[src/rtl/add_ctrl_pkg.sv]
// Shared types and pin-index constants for the pin-level adder sequencer.
package add_ctrl_pkg;

  typedef enum logic [1:0] {
    IDLE   = 2'd0,
    WAIT_B = 2'd1,
    ADD    = 2'd2,
    DONE   = 2'd3
  } state_t;

  // Bit positions within uio_in / uio_out
  localparam int LOAD_BIT  = 0;
  localparam int ACK_BIT   = 1;
  localparam int CLR_BIT   = 2;
  localparam int BUSY_BIT  = 4;
  localparam int DONE_BIT  = 5;
  localparam int CARRY_BIT = 6;
  localparam int WAITB_BIT = 7;

  localparam logic [7:0] UIO_OE_MASK = 8'hF0;

  typedef struct packed {
    logic wait_b;
    logic done;
    logic busy;
  } flags_t;

  // Moore status flags that belong to each state; loaded alongside the state
  function automatic flags_t flags_of(state_t s);
    flags_t f;
    f.wait_b = (s == WAIT_B);
    f.done   = (s == DONE);
    f.busy   = (s == WAIT_B) || (s == ADD);
    return f;
  endfunction

endpackage

[src/rtl/add_ctrl_sync_rise_det.sv]
// Multi-flop input synchronizer with a registered previous-level flop for rise detection.
module sync_rise_det #(
  parameter int SYNC_STAGES = 2
) (
  input  logic clk,
  input  logic rst_n,
  input  logic d,
  output logic level,
  output logic rise
);

  logic [SYNC_STAGES-1:0] sync_q;
  logic                   prev_q;

  always_ff @(posedge clk or negedge rst_n) begin
    if (!rst_n) begin
      sync_q <= '0;
      prev_q <= 1'b0;
    end else begin
      sync_q <= {sync_q[SYNC_STAGES-2:0], d};
      prev_q <= sync_q[SYNC_STAGES-1];
    end
  end

  assign level = sync_q[SYNC_STAGES-1];
  assign rise  = sync_q[SYNC_STAGES-1] & ~prev_q;

endmodule

[src/rtl/tt_um_akanksha_hu8785_add_ctrl.sv]
// Tiny Tapeout top: Moore sequencer capturing A then B and presenting A+B with carry.
// Optional MOORE_ACC_EN: a load in DONE chains a running sum instead of being ignored.
module tt_um_akanksha_hu8785_add_ctrl
  import add_ctrl_pkg::*;
#(
  parameter int SYNC_STAGES = 2
) (
  input  logic [7:0] ui_in,
  output logic [7:0] uo_out,
  input  logic [7:0] uio_in,
  output logic [7:0] uio_out,
  output logic [7:0] uio_oe,
  input  logic       ena,
  input  logic       clk,
  input  logic       rst_n
);

  state_t      state_q;
  flags_t      flags_q;
  logic [7:0]  a_q;
  logic [7:0]  b_q;
  logic [7:0]  out_q;
  logic        carry_q;

  logic load_level, load_rise;
  logic ack_level,  ack_rise;
  logic clr_level,  clr_rise;

  // Strobes are edge events with no back-pressure: a rise is consumed in the
  // cycle it appears whether or not the current state acts on it.
  sync_rise_det #(.SYNC_STAGES(SYNC_STAGES)) u_load_sync (
    .clk   (clk),
    .rst_n (rst_n),
    .d     (uio_in[LOAD_BIT]),
    .level (load_level),
    .rise  (load_rise)
  );

  sync_rise_det #(.SYNC_STAGES(SYNC_STAGES)) u_ack_sync (
    .clk   (clk),
    .rst_n (rst_n),
    .d     (uio_in[ACK_BIT]),
    .level (ack_level),
    .rise  (ack_rise)
  );

  sync_rise_det #(.SYNC_STAGES(SYNC_STAGES)) u_clr_sync (
    .clk   (clk),
    .rst_n (rst_n),
    .d     (uio_in[CLR_BIT]),
    .level (clr_level),
    .rise  (clr_rise)
  );

  always_ff @(posedge clk or negedge rst_n) begin
    if (!rst_n) begin
      state_q <= IDLE;
      flags_q <= flags_of(IDLE);
      a_q     <= 8'h00;
      b_q     <= 8'h00;
      out_q   <= 8'h00;
      carry_q <= 1'b0;
    end else if (clr_level) begin
      state_q <= IDLE;
      flags_q <= flags_of(IDLE);
      a_q     <= 8'h00;
      b_q     <= 8'h00;
      out_q   <= 8'h00;
      carry_q <= 1'b0;
    end else begin
      case (state_q)
        IDLE: begin
          if (load_rise) begin
            a_q     <= ui_in;
            out_q   <= ui_in;
            state_q <= WAIT_B;
            flags_q <= flags_of(WAIT_B);
          end
        end
        WAIT_B: begin
          if (load_rise) begin
            b_q     <= ui_in;
            state_q <= ADD;
            flags_q <= flags_of(ADD);
          end
        end
        ADD: begin
          {carry_q, out_q} <= {1'b0, a_q} + {1'b0, b_q};
          state_q          <= DONE;
          flags_q          <= flags_of(DONE);
        end
        DONE: begin
          if (ack_rise) begin
            state_q <= IDLE;
            flags_q <= flags_of(IDLE);
          end
`ifdef MOORE_ACC_EN
          else if (load_rise) begin
            a_q     <= out_q;
            b_q     <= ui_in;
            state_q <= ADD;
            flags_q <= flags_of(ADD);
          end
`endif
        end
        default: begin
          state_q <= IDLE;
          flags_q <= flags_of(IDLE);
        end
      endcase
    end
  end

  always_comb begin
    uio_out            = 8'h00;
    uio_out[BUSY_BIT]  = flags_q.busy;
    uio_out[DONE_BIT]  = flags_q.done;
    uio_out[CARRY_BIT] = carry_q;
    uio_out[WAITB_BIT] = flags_q.wait_b;
  end

  assign uo_out = out_q;
  assign uio_oe = UIO_OE_MASK;

  logic unused_ok;
  assign unused_ok = &{1'b0, ena, uio_in[7:3], load_level, ack_level, clr_rise};

endmodule

[config.mk]
export PLATFORM = ihp-sg13g2
export DESIGN_NAME = tt_um_akanksha_hu8785_add_ctrl
export DESIGN_NICKNAME = d
export VERILOG_FILES = /design/src/rtl/add_ctrl_pkg.sv /design/src/rtl/add_ctrl_sync_rise_det.sv /design/src/rtl/tt_um_akanksha_hu8785_add_ctrl.sv
export SDC_FILE = /design/constraint.sdc
export NUM_CORES = 1
export LEC_CHECK = 0
export BUFFER_PORTS_ARGS = -buffer_cell sg13g2_buf_1
export CAP_MARGIN = 20
export CORE_ASPECT_RATIO = 0.6
export CORE_MARGIN = 22
export CORE_UTILIZATION = 35
export DETAILED_ROUTE_END_ITERATION = 8
export HOLD_SLACK_MARGIN = 0.12
export SLEW_MARGIN = 20
export SYNTH_ARGS = -nofsm -noshare
export SYNTH_HDL_FRONTEND = slang
export SYNTH_SLANG_ARGS = --single-unit
export TNS_END_PERCENT = 5
[constraint.sdc]
create_clock -name clk -period 1.4 [get_ports clk]
set_input_delay 0.14 -clock clk [delete_from_list [all_inputs] [get_ports clk]]
set_output_delay 0.14 -clock clk [all_outputs]
set_load 0.01 [all_outputs]
==> results of run 1 <==
-- metrics by stage --
step / hold slack (ns) / setup slack [ns] / util (%)
6_report: 0.143 / 0.101 / 40.1
5_1_grt: 0.128 / -0.0207 / 40.1
4_1_cts: 0.126 / 0.0684 / 40.0
3_5_place_dp: 0.184 / 0.0815 / 37.3
3_3_place_gp: 0.184 / 0.118 / 37.3
2_1_floorplan: 0.172 / 0.227 / -
-- registers in the layout, summed over array words and instances (netlist names) --
register / count
a_q: 8
b_q: 8
carry_q: 1
state_q: 2
u_ack_sync.prev_q: 1
u_ack_sync.sync_q: 2
u_clr_sync.sync_q: 2
u_load_sync.prev_q: 1
u_load_sync.sync_q: 2
uio_out: 3
uo_out: 8
-- critical path, delay by kind of cell (launching register included) --
family / cells / cell delay [ns]
buffers and inverters: 1 / 0.13
flip-flops: 1 / 0.21
AO/OA/AOI/OAI: 2 / 0.29
AND/OR/NAND/NOR: 4 / 0.53
-- path summary, 6_finish.rpt --
check                                      from  cells past startpoint  slack [ns]                   end
max                                      b_q[0]                      7        0.10             uo_out[7]
min                                    ui_in[3]                      3        0.14                b_q[3]
max reg2reg                              b_q[0]                      7        0.10             uo_out[7]
min reg2reg                u_ack_sync.sync_q[0]                      0        0.19  u_ack_sync.sync_q[1]
max in group asynchronous                 rst_n                      3        0.79  u_clr_sync.sync_q[1]
min in group asynchronous                 rst_n                      1        0.26                a_q[7]
-- per-layer routing --
| layer | vias to the layer above | part of all wire, % | track usage, % |
|---|---|---|---|
| Metal5 | - | 0 | 0 |
| Metal2 | 789 | 46 | 9.80 |
| Metal4 | 0 | 0.63 | 0 |
| Metal3 | 17 | 53 | 9.18 |
| Metal1 | 923 | - | - |
-- logic make-up after synthesis --
kind of cell	share of synthesized area [%]
simple gates	24.9
compound gates	12.6
flops	49.7
buf+inv	6.74
xor+xnor	4.65
mux	0.970
other cells	0.388
-- cells in the mapped netlist (all sizes together), types with 5 or more instances --
cell type,instances
a22oi,5
dfrbpq,38
a21oi,25
o21ai,12
inv,11
and3,5
nand3,7
nand2,42
nand4,6
nor2,14
xnor2,8
nand2b,9
buf,22
-- final cells by class --
class                      instances  area, sq um
clock buffer                       9          131
clock inverter                     2         10.9
fill                             676         6330
inverter                          11         59.9
multi-input combinational        168         1610
sequential                        38         1860
tie                               12         87.1
timing repair buffer              51          464
-- timing repair --
action	CTS	global route
hold buffers	9	0
setup endpoints to repair	0	2
endpoints found under the hold margin	12	0
setup buffers	0	1
-- power groups by stage --
stage                     logic [mW]  clock network, mW  registers (mW)
after floorplan                0.126                  0            1.58
after detailed placement       0.194                  0            1.58
after global placement         0.192                  0            1.58
after CTS                      0.211              0.508            1.57
after global routing           0.234              0.543            1.57
final                          0.209              0.493            1.57
==> summary.txt, run 1 <==
Cells and area
  – Commonest cells after routing, fill and taps aside: 42 x nand2_1, 38 x dfrbpq_1, 38 x buf_1
  – P&R area growth vs syn: 13.0%
  – Post-route insts no fill: 291
  – Layout cell share with drive strength beyond 1: 4.81%
  – Antenna cells: 0
  – Commonest non-fill, non-tap cell in the layout: nand2_1
  – Nets: 310
  – Fin area: 4230 sq um

GRT
  – Vias in the first global route: 1816
  – GRT Util Overall: 4.74%
  – Total gr overflow: 0
  – First-pass GRT wire length: 11500 microns
  – Antenna violations before repair: 0
  – Largest net degree at the start of global routing: 9

Drt
  – Number of detailed-route iterations in the first pass: 4
  – Metal3 Wirelength: 3950 microns
  – Routed Antenna Nets: 0
  – 1st-iter DRT viols: 43
  – Remaining DRCs: 0
  – Via Count: 1729
  – Metal4 WL: 47 microns
  – Drt total wl: 7430 microns
  – Wire per inst: 25.5 microns
  – Via density: 5.94
  – WL Metal2: 3420 microns

STA
  – Slew HR: 89.6%
  – Pins over their fanout limit: 0
  – Endpoints failing hold: 0
  – Setup TNS: 0 ns
  – Worst Max-Slew Pin Slew: 0.260 ns
  – Shortest period the worst path allows: 1.30 ns
  – Clock skew: 0.00453 ns
  – Max Clk Rate: 770 MHz
  – Max-slew violations: 0
  – Period utilization: 92.8%
  – # setup viols final: 0

Yosys
  – Yosys warnings: 1
  – Seq/Total Area, Yosys: 49.7%
  – Area leader, netlist: dfrbpq_1
  – Seq cells post-synth: 38
  – Mean post-synth cell area: 15.5 sq um
  – Largest cells by area after synthesis: dfrbpq_1 50%, nand2_1 8.1%, a21oi_1 6.1%, buf_1 3.5%, xnor2_1 3.1%
  – Synth cell types: 32
  – Yosys top cell area share: 49.7%
  – Main synth FF type: dfrbpq_1
  – Post-Synthesis Cells: 241
  – Cell area after synthesis: 3740 sq um

Power
  – Peak VDD IR: 3970 uV
  – Total Power: 2.27 mW
  – Net Sw Frac: 18.0%
  – Clock share of power: 21.7%
  – PwrDens: 536 nW/um^2
  – Leakage: 410 nW
  – Internal: 1.86 mW
  – Gate power share: 9.2%
  – Seq pwr share: 69.0%
  – Psw: 407 uW

CTS
  – Root Driver: buf_4
  – Clock sinks: 38
  – Post-CTS sizing: 0
  – CTS Buf Count: 9
  – Clock Tree Buf Depth: 2
  – Clock latency on the worst-skew pair: 0.23 ns
  – H-tree Lvls: 3
  – CTS tree: built
  – Worst-path clk slew: 0.04 ns

Worst setup path
  – Critical path class: reg2reg
  – Worst-path cell chain: a21o_1 > a221oi_1 > buf_2 > nor3_1 > or3_1 > or4_1 > nand3_1
  – Startpoint class of the critical path: register
  – CP Data Required Time: 1.51 ns
  – CP Max Fanout: 6
  – Setup crit end kind: register
  – CP max-delay cell: or3_1
  – CP arrival: 1.41 ns
  – CP max stage delay: 0.22 ns

Die
  – Starting Density: 35.5%
  – Die footprint: 22000 sq um
  – Die boundary height: 124 microns
  – Core area: 10600 sq um
  – Die W: 178 microns
  – Tapcell count: 0
  – FP Rows: 21
  – IO Pins: 43

Min path
  – Worst hold path class: in2reg

Placement
  – Detail Placement HPWL: 5860 microns
  – Final RePlAce weighted congestion: 0.489
  – Cells after DPL: 270
  – Port bufs: 24
  – Dpl cell area: 3930 sq um

Run
  – Maxcap violations: 0

Outcome
  – Outcome: finished clean
Note: power is estimated with default switching activity, not from simulation.
==> run 2: changes to the inputs <==
--- a/config.mk
+++ b/config.mk
@@ -7,8 +7,6 @@
 export LEC_CHECK = 0
 export BUFFER_PORTS_ARGS = -buffer_cell sg13g2_buf_1
 export CAP_MARGIN = 20
-export CORE_ASPECT_RATIO = 0.6
-export CORE_MARGIN = 22
 export CORE_UTILIZATION = 35
 export DETAILED_ROUTE_END_ITERATION = 8
 export HOLD_SLACK_MARGIN = 0.12
==> run 2 against run 1 <==
  * Design area up 1.1%
  * Clock power shrank 1%
  * Via count is 0.93% lower
  * Maximum frequency is 0.23% lower
==> summary.txt, run 2 (synthesized netlist as in run 1, its figures left out) <==
Outcome
  – Outcome: finished clean

Power
  – Total Power: 2.26 mW (-0.18%)
  – PwrDens: 529 nW/um^2 (-1.2%)
  – Leakage: 380 nW (-7.3%)
  – Net Sw Frac: 17.6% (-0.37 points)
  – Peak VDD IR: 5210 uV (+31%)
  – Clock share of power: 21.6% (about the same)
  – Psw: 398 uW (-2.2%)
  – Internal: 1.86 mW (+0.27%)
  – Seq pwr share: 69.1% (about the same)
  – Gate power share: 9.4% (+0.2 points)

Worst setup path
  – Setup crit end kind: register
  – CP Data Required Time: 1.50 ns (about the same)
  – CP arrival: 1.41 ns (about the same)
  – CP Max Fanout: 6 (unchanged)
  – Startpoint class of the critical path: register
  – Critical path class: reg2reg

Cells and area
  – Commonest non-fill, non-tap cell in the layout: nand2_1
  – P&R area growth vs syn: 14.2%
  – Post-route insts no fill: 294 (+1.0%)
  – Flip-flop and latch area: 1860 sq um (unchanged)
  – Fin util: 42.3% (+2.3 points)
  – Nets: 313 (+0.97%)
  – Commonest cells after routing, fill and taps aside: 42 x nand2_1, 41 x buf_1, 38 x dfrbpq_1
  – Filler cells: 629 (-7.0%)
  – Layout cell share with drive strength beyond 1: 4.08% (-0.73 points)
  – Area of the multi-input gates: 1610 sq um (unchanged)
  – Antenna cells: 0 (unchanged)

STA
  – Worst Max-Slew Pin Slew: 0.365 ns (+0.105 ns)
  – # setup viols final: 0 (unchanged)
  – RSZ-0062 raised after global routing: no
  – Pins over their fanout limit: 0 (unchanged)
  – Max-slew violations: 0 (unchanged)
  – Final Hold Slack: 0.188 ns (+0.0458 ns)
  – Slew HR: 85.5% (-4.2 points)
  – Max Clk Rate: 768 MHz (-0.23%)
  – Period utilization: 93.0% (+0.21 points)
  – Shortest period the worst path allows: 1.30 ns (+0.00298 ns)
  – Clock skew: 0.00554 ns (+0.00101 ns)
  – Endpoints failing hold: 0 (unchanged)
  – Setup TNS: 0 ns (unchanged)

GRT
  – Largest net degree at the start of global routing: 9 (unchanged)
  – Antenna violations before repair: 0 (unchanged)
  – Total gr overflow: 0 (unchanged)
  – Vias in the first global route: 1813 (-0.17%)
  – First-pass GRT wire length: 10800 microns (-5.9%)
  – GRT Util Overall: 5.06% (+0.31 points)

CTS
  – Worst-path clk slew: 0.04 ns (about the same)
  – CTS tree: built
  – H-tree Lvls: 3 (unchanged)
  – Hold Buf Count CTS: 10 (+1)
  – Root Driver: buf_4
  – Post-CTS sizing: 0 (unchanged)
  – Clock latency on the worst-skew pair: 0.22 ns (about the same)
  – CTS Buf Count: 9 (unchanged)
  – Clock sinks: 38 (unchanged)
  – Post-CTS Setup Repair Bufs: 0 (unchanged)
  – Clock Tree Buf Depth: 2 (unchanged)

Placement
  – Port bufs: 24 (unchanged)
  – Detail Placement HPWL: 5120 microns (-13%)
  – Final RePlAce weighted congestion: 0.492 (+0.57%)
  – Cells after DPL: 272 (+0.74%)

Drt
  – Number of detailed-route iterations in the first pass: 4 (unchanged)
  – Drt total wl: 6750 microns (-9.0%)
  – Wire per inst: 23.0 microns (-10%)
  – 1st-iter DRT viols: 98 (+130%)
  – WL Metal2: 3460 microns (+1.2%)
  – Via Count: 1713 (-0.93%)
  – Routed Antenna Nets: 0 (unchanged)
  – Metal4 WL: 77 microns (+64%)
  – Remaining DRCs: 0 (unchanged)
  – Metal3 Wirelength: 3210 microns (-19%)
  – Via density: 5.83 (-1.9%)

Die
  – IO Pins: 43 (unchanged)
  – Die footprint: 19200 sq um (-13%)
  – Tapcell count: 0 (unchanged)
  – FP Rows: 26 (+24%)
  – Starting Density: 37.1% (+1.6 points)
  – Die W: 138 microns (-22%)
  – Core area: 10100 sq um (-4.3%)
  – Die boundary height: 138 microns (+12%)

Run
  – Maxcap violations: 0 (unchanged)

Min path
  – Worst hold path class: in2async
run 2: final timing paths:
check,startpoint,slack (ns),endpoint,depth (start not counted)
setup / recovery,b_q[0],0.1,uo_out[7],6
hold / removal,rst_n,0.19,uo_out[0],1
setup reg to reg,b_q[0],0.1,uo_out[7],6
hold reg to reg,u_ack_sync.sync_q[0],0.19,u_ack_sync.sync_q[1],0
max in group asynchronous,rst_n,0.82,u_ack_sync.prev_q,3
min in group clk,u_ack_sync.sync_q[0],0.19,u_ack_sync.sync_q[1],0
run 2: stage by stage:
stage	instance area (sq um)	worst slack [ns]
finish	4270	0.0977
global route	4270	0.00970
CTS	4260	0.115
detailed placement	3950	0.133
global placement	3950	0.149
floorplan	3820	0.227
run 2: power by group through the flow:
stage	Clock (mW)	Sequential, mW	Combinational, mW
floorplan	0	1.58	0.126
global placement	0	1.58	0.192
detailed placement	0	1.58	0.193
CTS	0.505	1.56	0.212
global route	0.551	1.57	0.240
finish	0.488	1.56	0.212
run 2: metal layers:
metal,track usage [%],up-vias,share of wire (%)
Metal5,0,-,0
Metal4,0,0,1.1
Metal3,8.98,24,48
Metal2,11.5,757,51
Metal1,-,932,-
run 2: critical path: stages (launching register included):
cell,delay (ns)
dfrbpq_1,0.21
a21o_1,0.15
a221oi_1,0.23
nor3_1,0.10
or3_1,0.23
or4_1,0.22
nand3_1,0.04
run 2: area by class of cell:
class | instances | share of cell area [%]
Multi-Input combinational cell | 168 | 37.8
Inverter | 11 | 1.40
Tie cell | 12 | 2.04
Clock buffer | 9 | 3.06
Sequential cell | 38 | 43.5
Clock inverter | 2 | 0.255
Timing Repair Buffer | 54 | 11.9
==> run 3: changes to the inputs <==
==> constraint.sdc (replaced) <==
create_clock -name clk -period 1.4 [get_ports clk]
set_input_delay 0.21 -clock clk [delete_from_list [all_inputs] [get_ports clk]]
set_output_delay 0.21 -clock clk [all_outputs]
set_load 0.01 [all_outputs]
==> run 3 against run 2 <==
  * Clock power is essentially flat
  * Sequential share of layout area rose by 1.6 points
  * Global-route usage up 0.24 points
  * Combinational power shrank 6%
  * Critical path depth unchanged
  * Die area unchanged
  * Count of clock-buffer cells in the layout unchanged
  * First-iteration DRC count rose by 59%
  * Sequential power barely moved
  * Register-to-register slack got worse by 0.02 ns
  * Via count decreased by 3.2%
  * Maximum frequency is 1.4% lower
  * Critical path type unchanged
  * Largest power group unchanged
  * Highest routed layer is now Metal5
==> summary.txt, run 3 (synthesized netlist as in run 1, its figures left out) <==
Min path
  – Hold path start: ui_in[0]
  – Worst hold path class: in2reg
  – Hold depth: 3
  – Hold Path End: a_q[0]

Drt
  – Remaining DRCs: 0 (unchanged)
  – Via density: 5.82 (about the same)
  – Via Count: 1659 (-3.2%)
  – Drt total wl: 6810 microns (+0.84%)
  – Metal3 Wirelength: 3140 microns (-2.4%)
  – WL Metal2: 3560 microns (+2.9%)
  – Number of detailed-route iterations in the first pass: 4 (unchanged)
  – Metal4 WL: 94 microns (+22%)
  – Wire per inst: 23.9 microns (+4.0%)
  – 1st-iter DRT viols: 156 (+59%)
  – Routed Antenna Nets: 0 (unchanged)

CTS
  – Clock Tree Buf Depth: 2 (unchanged)
  – H-tree Lvls: 3 (unchanged)
  – Root Driver: buf_4
  – CTS tree: built
  – Worst-path clk slew: 0.05 ns (about the same)
  – Clock latency on the worst-skew pair: 0.23 ns (about the same)
  – CTS Buf Count: 9 (unchanged)
  – Clock sinks: 38 (unchanged)

GRT
  – GRT Util Overall: 5.30% (+0.24 points)
  – First-pass GRT wire length: 11300 microns (+4.6%)
  – Antenna violations before repair: 0 (unchanged)
  – Total gr overflow: 0 (unchanged)
  – Largest net degree at the start of global routing: 9 (unchanged)
  – Vias in the first global route: 1798 (-0.83%)

Die
  – Starting Density: 37.1% (unchanged)
  – Die footprint: 19200 sq um (unchanged)
  – Core area: 10100 sq um (unchanged)
  – FP Rows: 26 (unchanged)
  – Tapcell count: 0 (unchanged)
  – Die W: 138 microns (unchanged)
  – Die boundary height: 138 microns (unchanged)
  – IO Pins: 43 (unchanged)

Placement
  – Detail Placement HPWL: 5150 microns (+0.60%)
  – Final RePlAce weighted congestion: 0.492 (unchanged)
  – Port bufs: 24 (unchanged)

Power
  – Total Power: 2.25 mW (-0.52%)
  – Leakage: 385 nW (+1.2%)
  – Peak VDD IR: 4200 uV (-19%)
  – PwrDens: 545 nW/um^2 (+3.0%)

Cells and area
  – Layout cell share with drive strength beyond 1: 5.26% (+1.2 points)
  – P&R area growth vs syn: 10.3%
  – Nets: 304 (-2.9%)
  – Filler cells: 651 (+3.5%)
  – Antenna cells: 0 (unchanged)
  – Commonest cells after routing, fill and taps aside: 42 x nand2_1, 38 x dfrbpq_1, 37 x buf_1
  – Commonest non-fill, non-tap cell in the layout: nand2_1
  – Fin util: 40.9% (-1.5 points)

STA
  – Endpoints failing hold: 0 (unchanged)
  – Slew HR: 84.9% (-0.60 points)
  – Shortest period the worst path allows: 1.32 ns (+0.0182 ns)
  – Worst Max-Slew Pin Slew: 0.380 ns (+0.0150 ns)
  – Max-slew violations: 0 (unchanged)
  – Period utilization: 94.3% (+1.3 points)
  – Max Clk Rate: 757 MHz (-1.4%)
  – Pins over their fanout limit: 0 (unchanged)
  – Clock skew: 0.00691 ns (+0.00137 ns)
  – RSZ-0062 raised after global routing: no
  – # setup viols final: 0 (unchanged)
  – Setup TNS: 0 ns (unchanged)

Worst setup path
  – Reg2reg setup slack: 0.08 ns (-0.02 ns)
  – Largest delay share family, worst path: simple AND/OR/NAND/NOR gates
  – Worst R2R End: uo_out[7]
  – Startpoint class of the critical path: register
  – Worst reg2reg path depth: 6 (unchanged)
  – CP arrival: 1.42 ns (about the same)
  – Reg2Reg Launch Point: b_q[1]
  – Buf/Inv on CP: 0 (unchanged)
  – CP Max Fanout: 6 (unchanged)
  – CP Data Required Time: 1.50 ns (about the same)
  – CP max-delay cell: dfrbpq_1
  – Worst-path cell chain: a21o_1 > a221oi_1 > nor3_1 > or3_1 > or4_1 > nand3_1
  – CP max stage delay: 0.23 ns (about the same)
  – Critical path class: reg2reg
  – Setup crit end kind: register

Outcome
  – Outcome: finished clean

Run
  – Maxcap violations: 0 (unchanged)
==> run 3: cell count changes in the layout (fill, tap and decap cells not counted), sizes merged <==
cell         delta
dlygate4sd3     -8
buf             -1
==> run 3: area by class of cell <==
class	instances	area (sq um)	area share, %
clock inverters	2	10.9	0.264
clock buffers	9	131	3.16
repair buffers	45	363	8.79
multi-input cells	168	1610	39.1
flip-flops and latches	38	1860	45.1
inverters	11	59.9	1.45
tie cells	12	87.1	2.11
==> run 3: worst reg2reg max path: stages, from the launching register on <==
cell and delay, ns:
dfrbpq_1 0.23, a21o_1 0.15, a221oi_1 0.23, nor3_1 0.10, or3_1 0.23, or4_1 0.22
nand3_1 0.04
==> run 3: worst max path at each step <==
| stage | start | depth (start not counted) | end | slack, ns |
|---|---|---|---|---|
| final | b_q[1] | 6 | uo_out[7] | 0.08 |
| after detailed placement | b_q[1] | 6 | uo_out[7] | 0.12 |
| after floorplan | b_q[0] | 7 | uo_out[7] | 0.23 |
| after global placement | b_q[1] | 6 | uo_out[7] | 0.15 |
| after CTS | b_q[1] | 6 | uo_out[7] | 0.09 |
| after global routing | b_q[1] | 6 | uo_out[7] | 0.01 |
==> run 3: what timing repair did <==
item,CTS,global route
hold buffers,3,0
resized for setup,0,0
setup buffers,0,0
endpoints found under the hold margin,3,0
setup endpoints to repair,0,1
==> run 3: per-layer routing <==
metal | part of all wire (%) | global-route usage (%) | vias up
Metal5 | 0.25 | 0 | -
Metal2 | 52 | 12.8 | 723
Metal1 | - | - | 916
Metal3 | 46 | 8.56 | 18
Metal4 | 1.4 | 0.436 | 2
==> run 3: stage by stage <==
| step | setup WS (ns) | cells | hold WS [ns] | instance area (sq um) |
|---|---|---|---|---|
| CTS | 0.0904 | 285 | 0.165 | 4130 |
| floorplan | 0.227 | 251 | 0.184 | 3820 |
| detailed placement | 0.116 | 271 | 0.184 | 3940 |
| global placement | 0.150 | 271 | 0.184 | 3940 |
| global route | 0.00979 | 285 | 0.170 | 4130 |
| finish | 0.0796 | 285 | 0.173 | 4130 |
==> run 3: where the power goes <==
part	switching, mW	internal (mW)
clock network	0.250	0.240
registers	0.0288	1.53
logic	0.121	0.0780
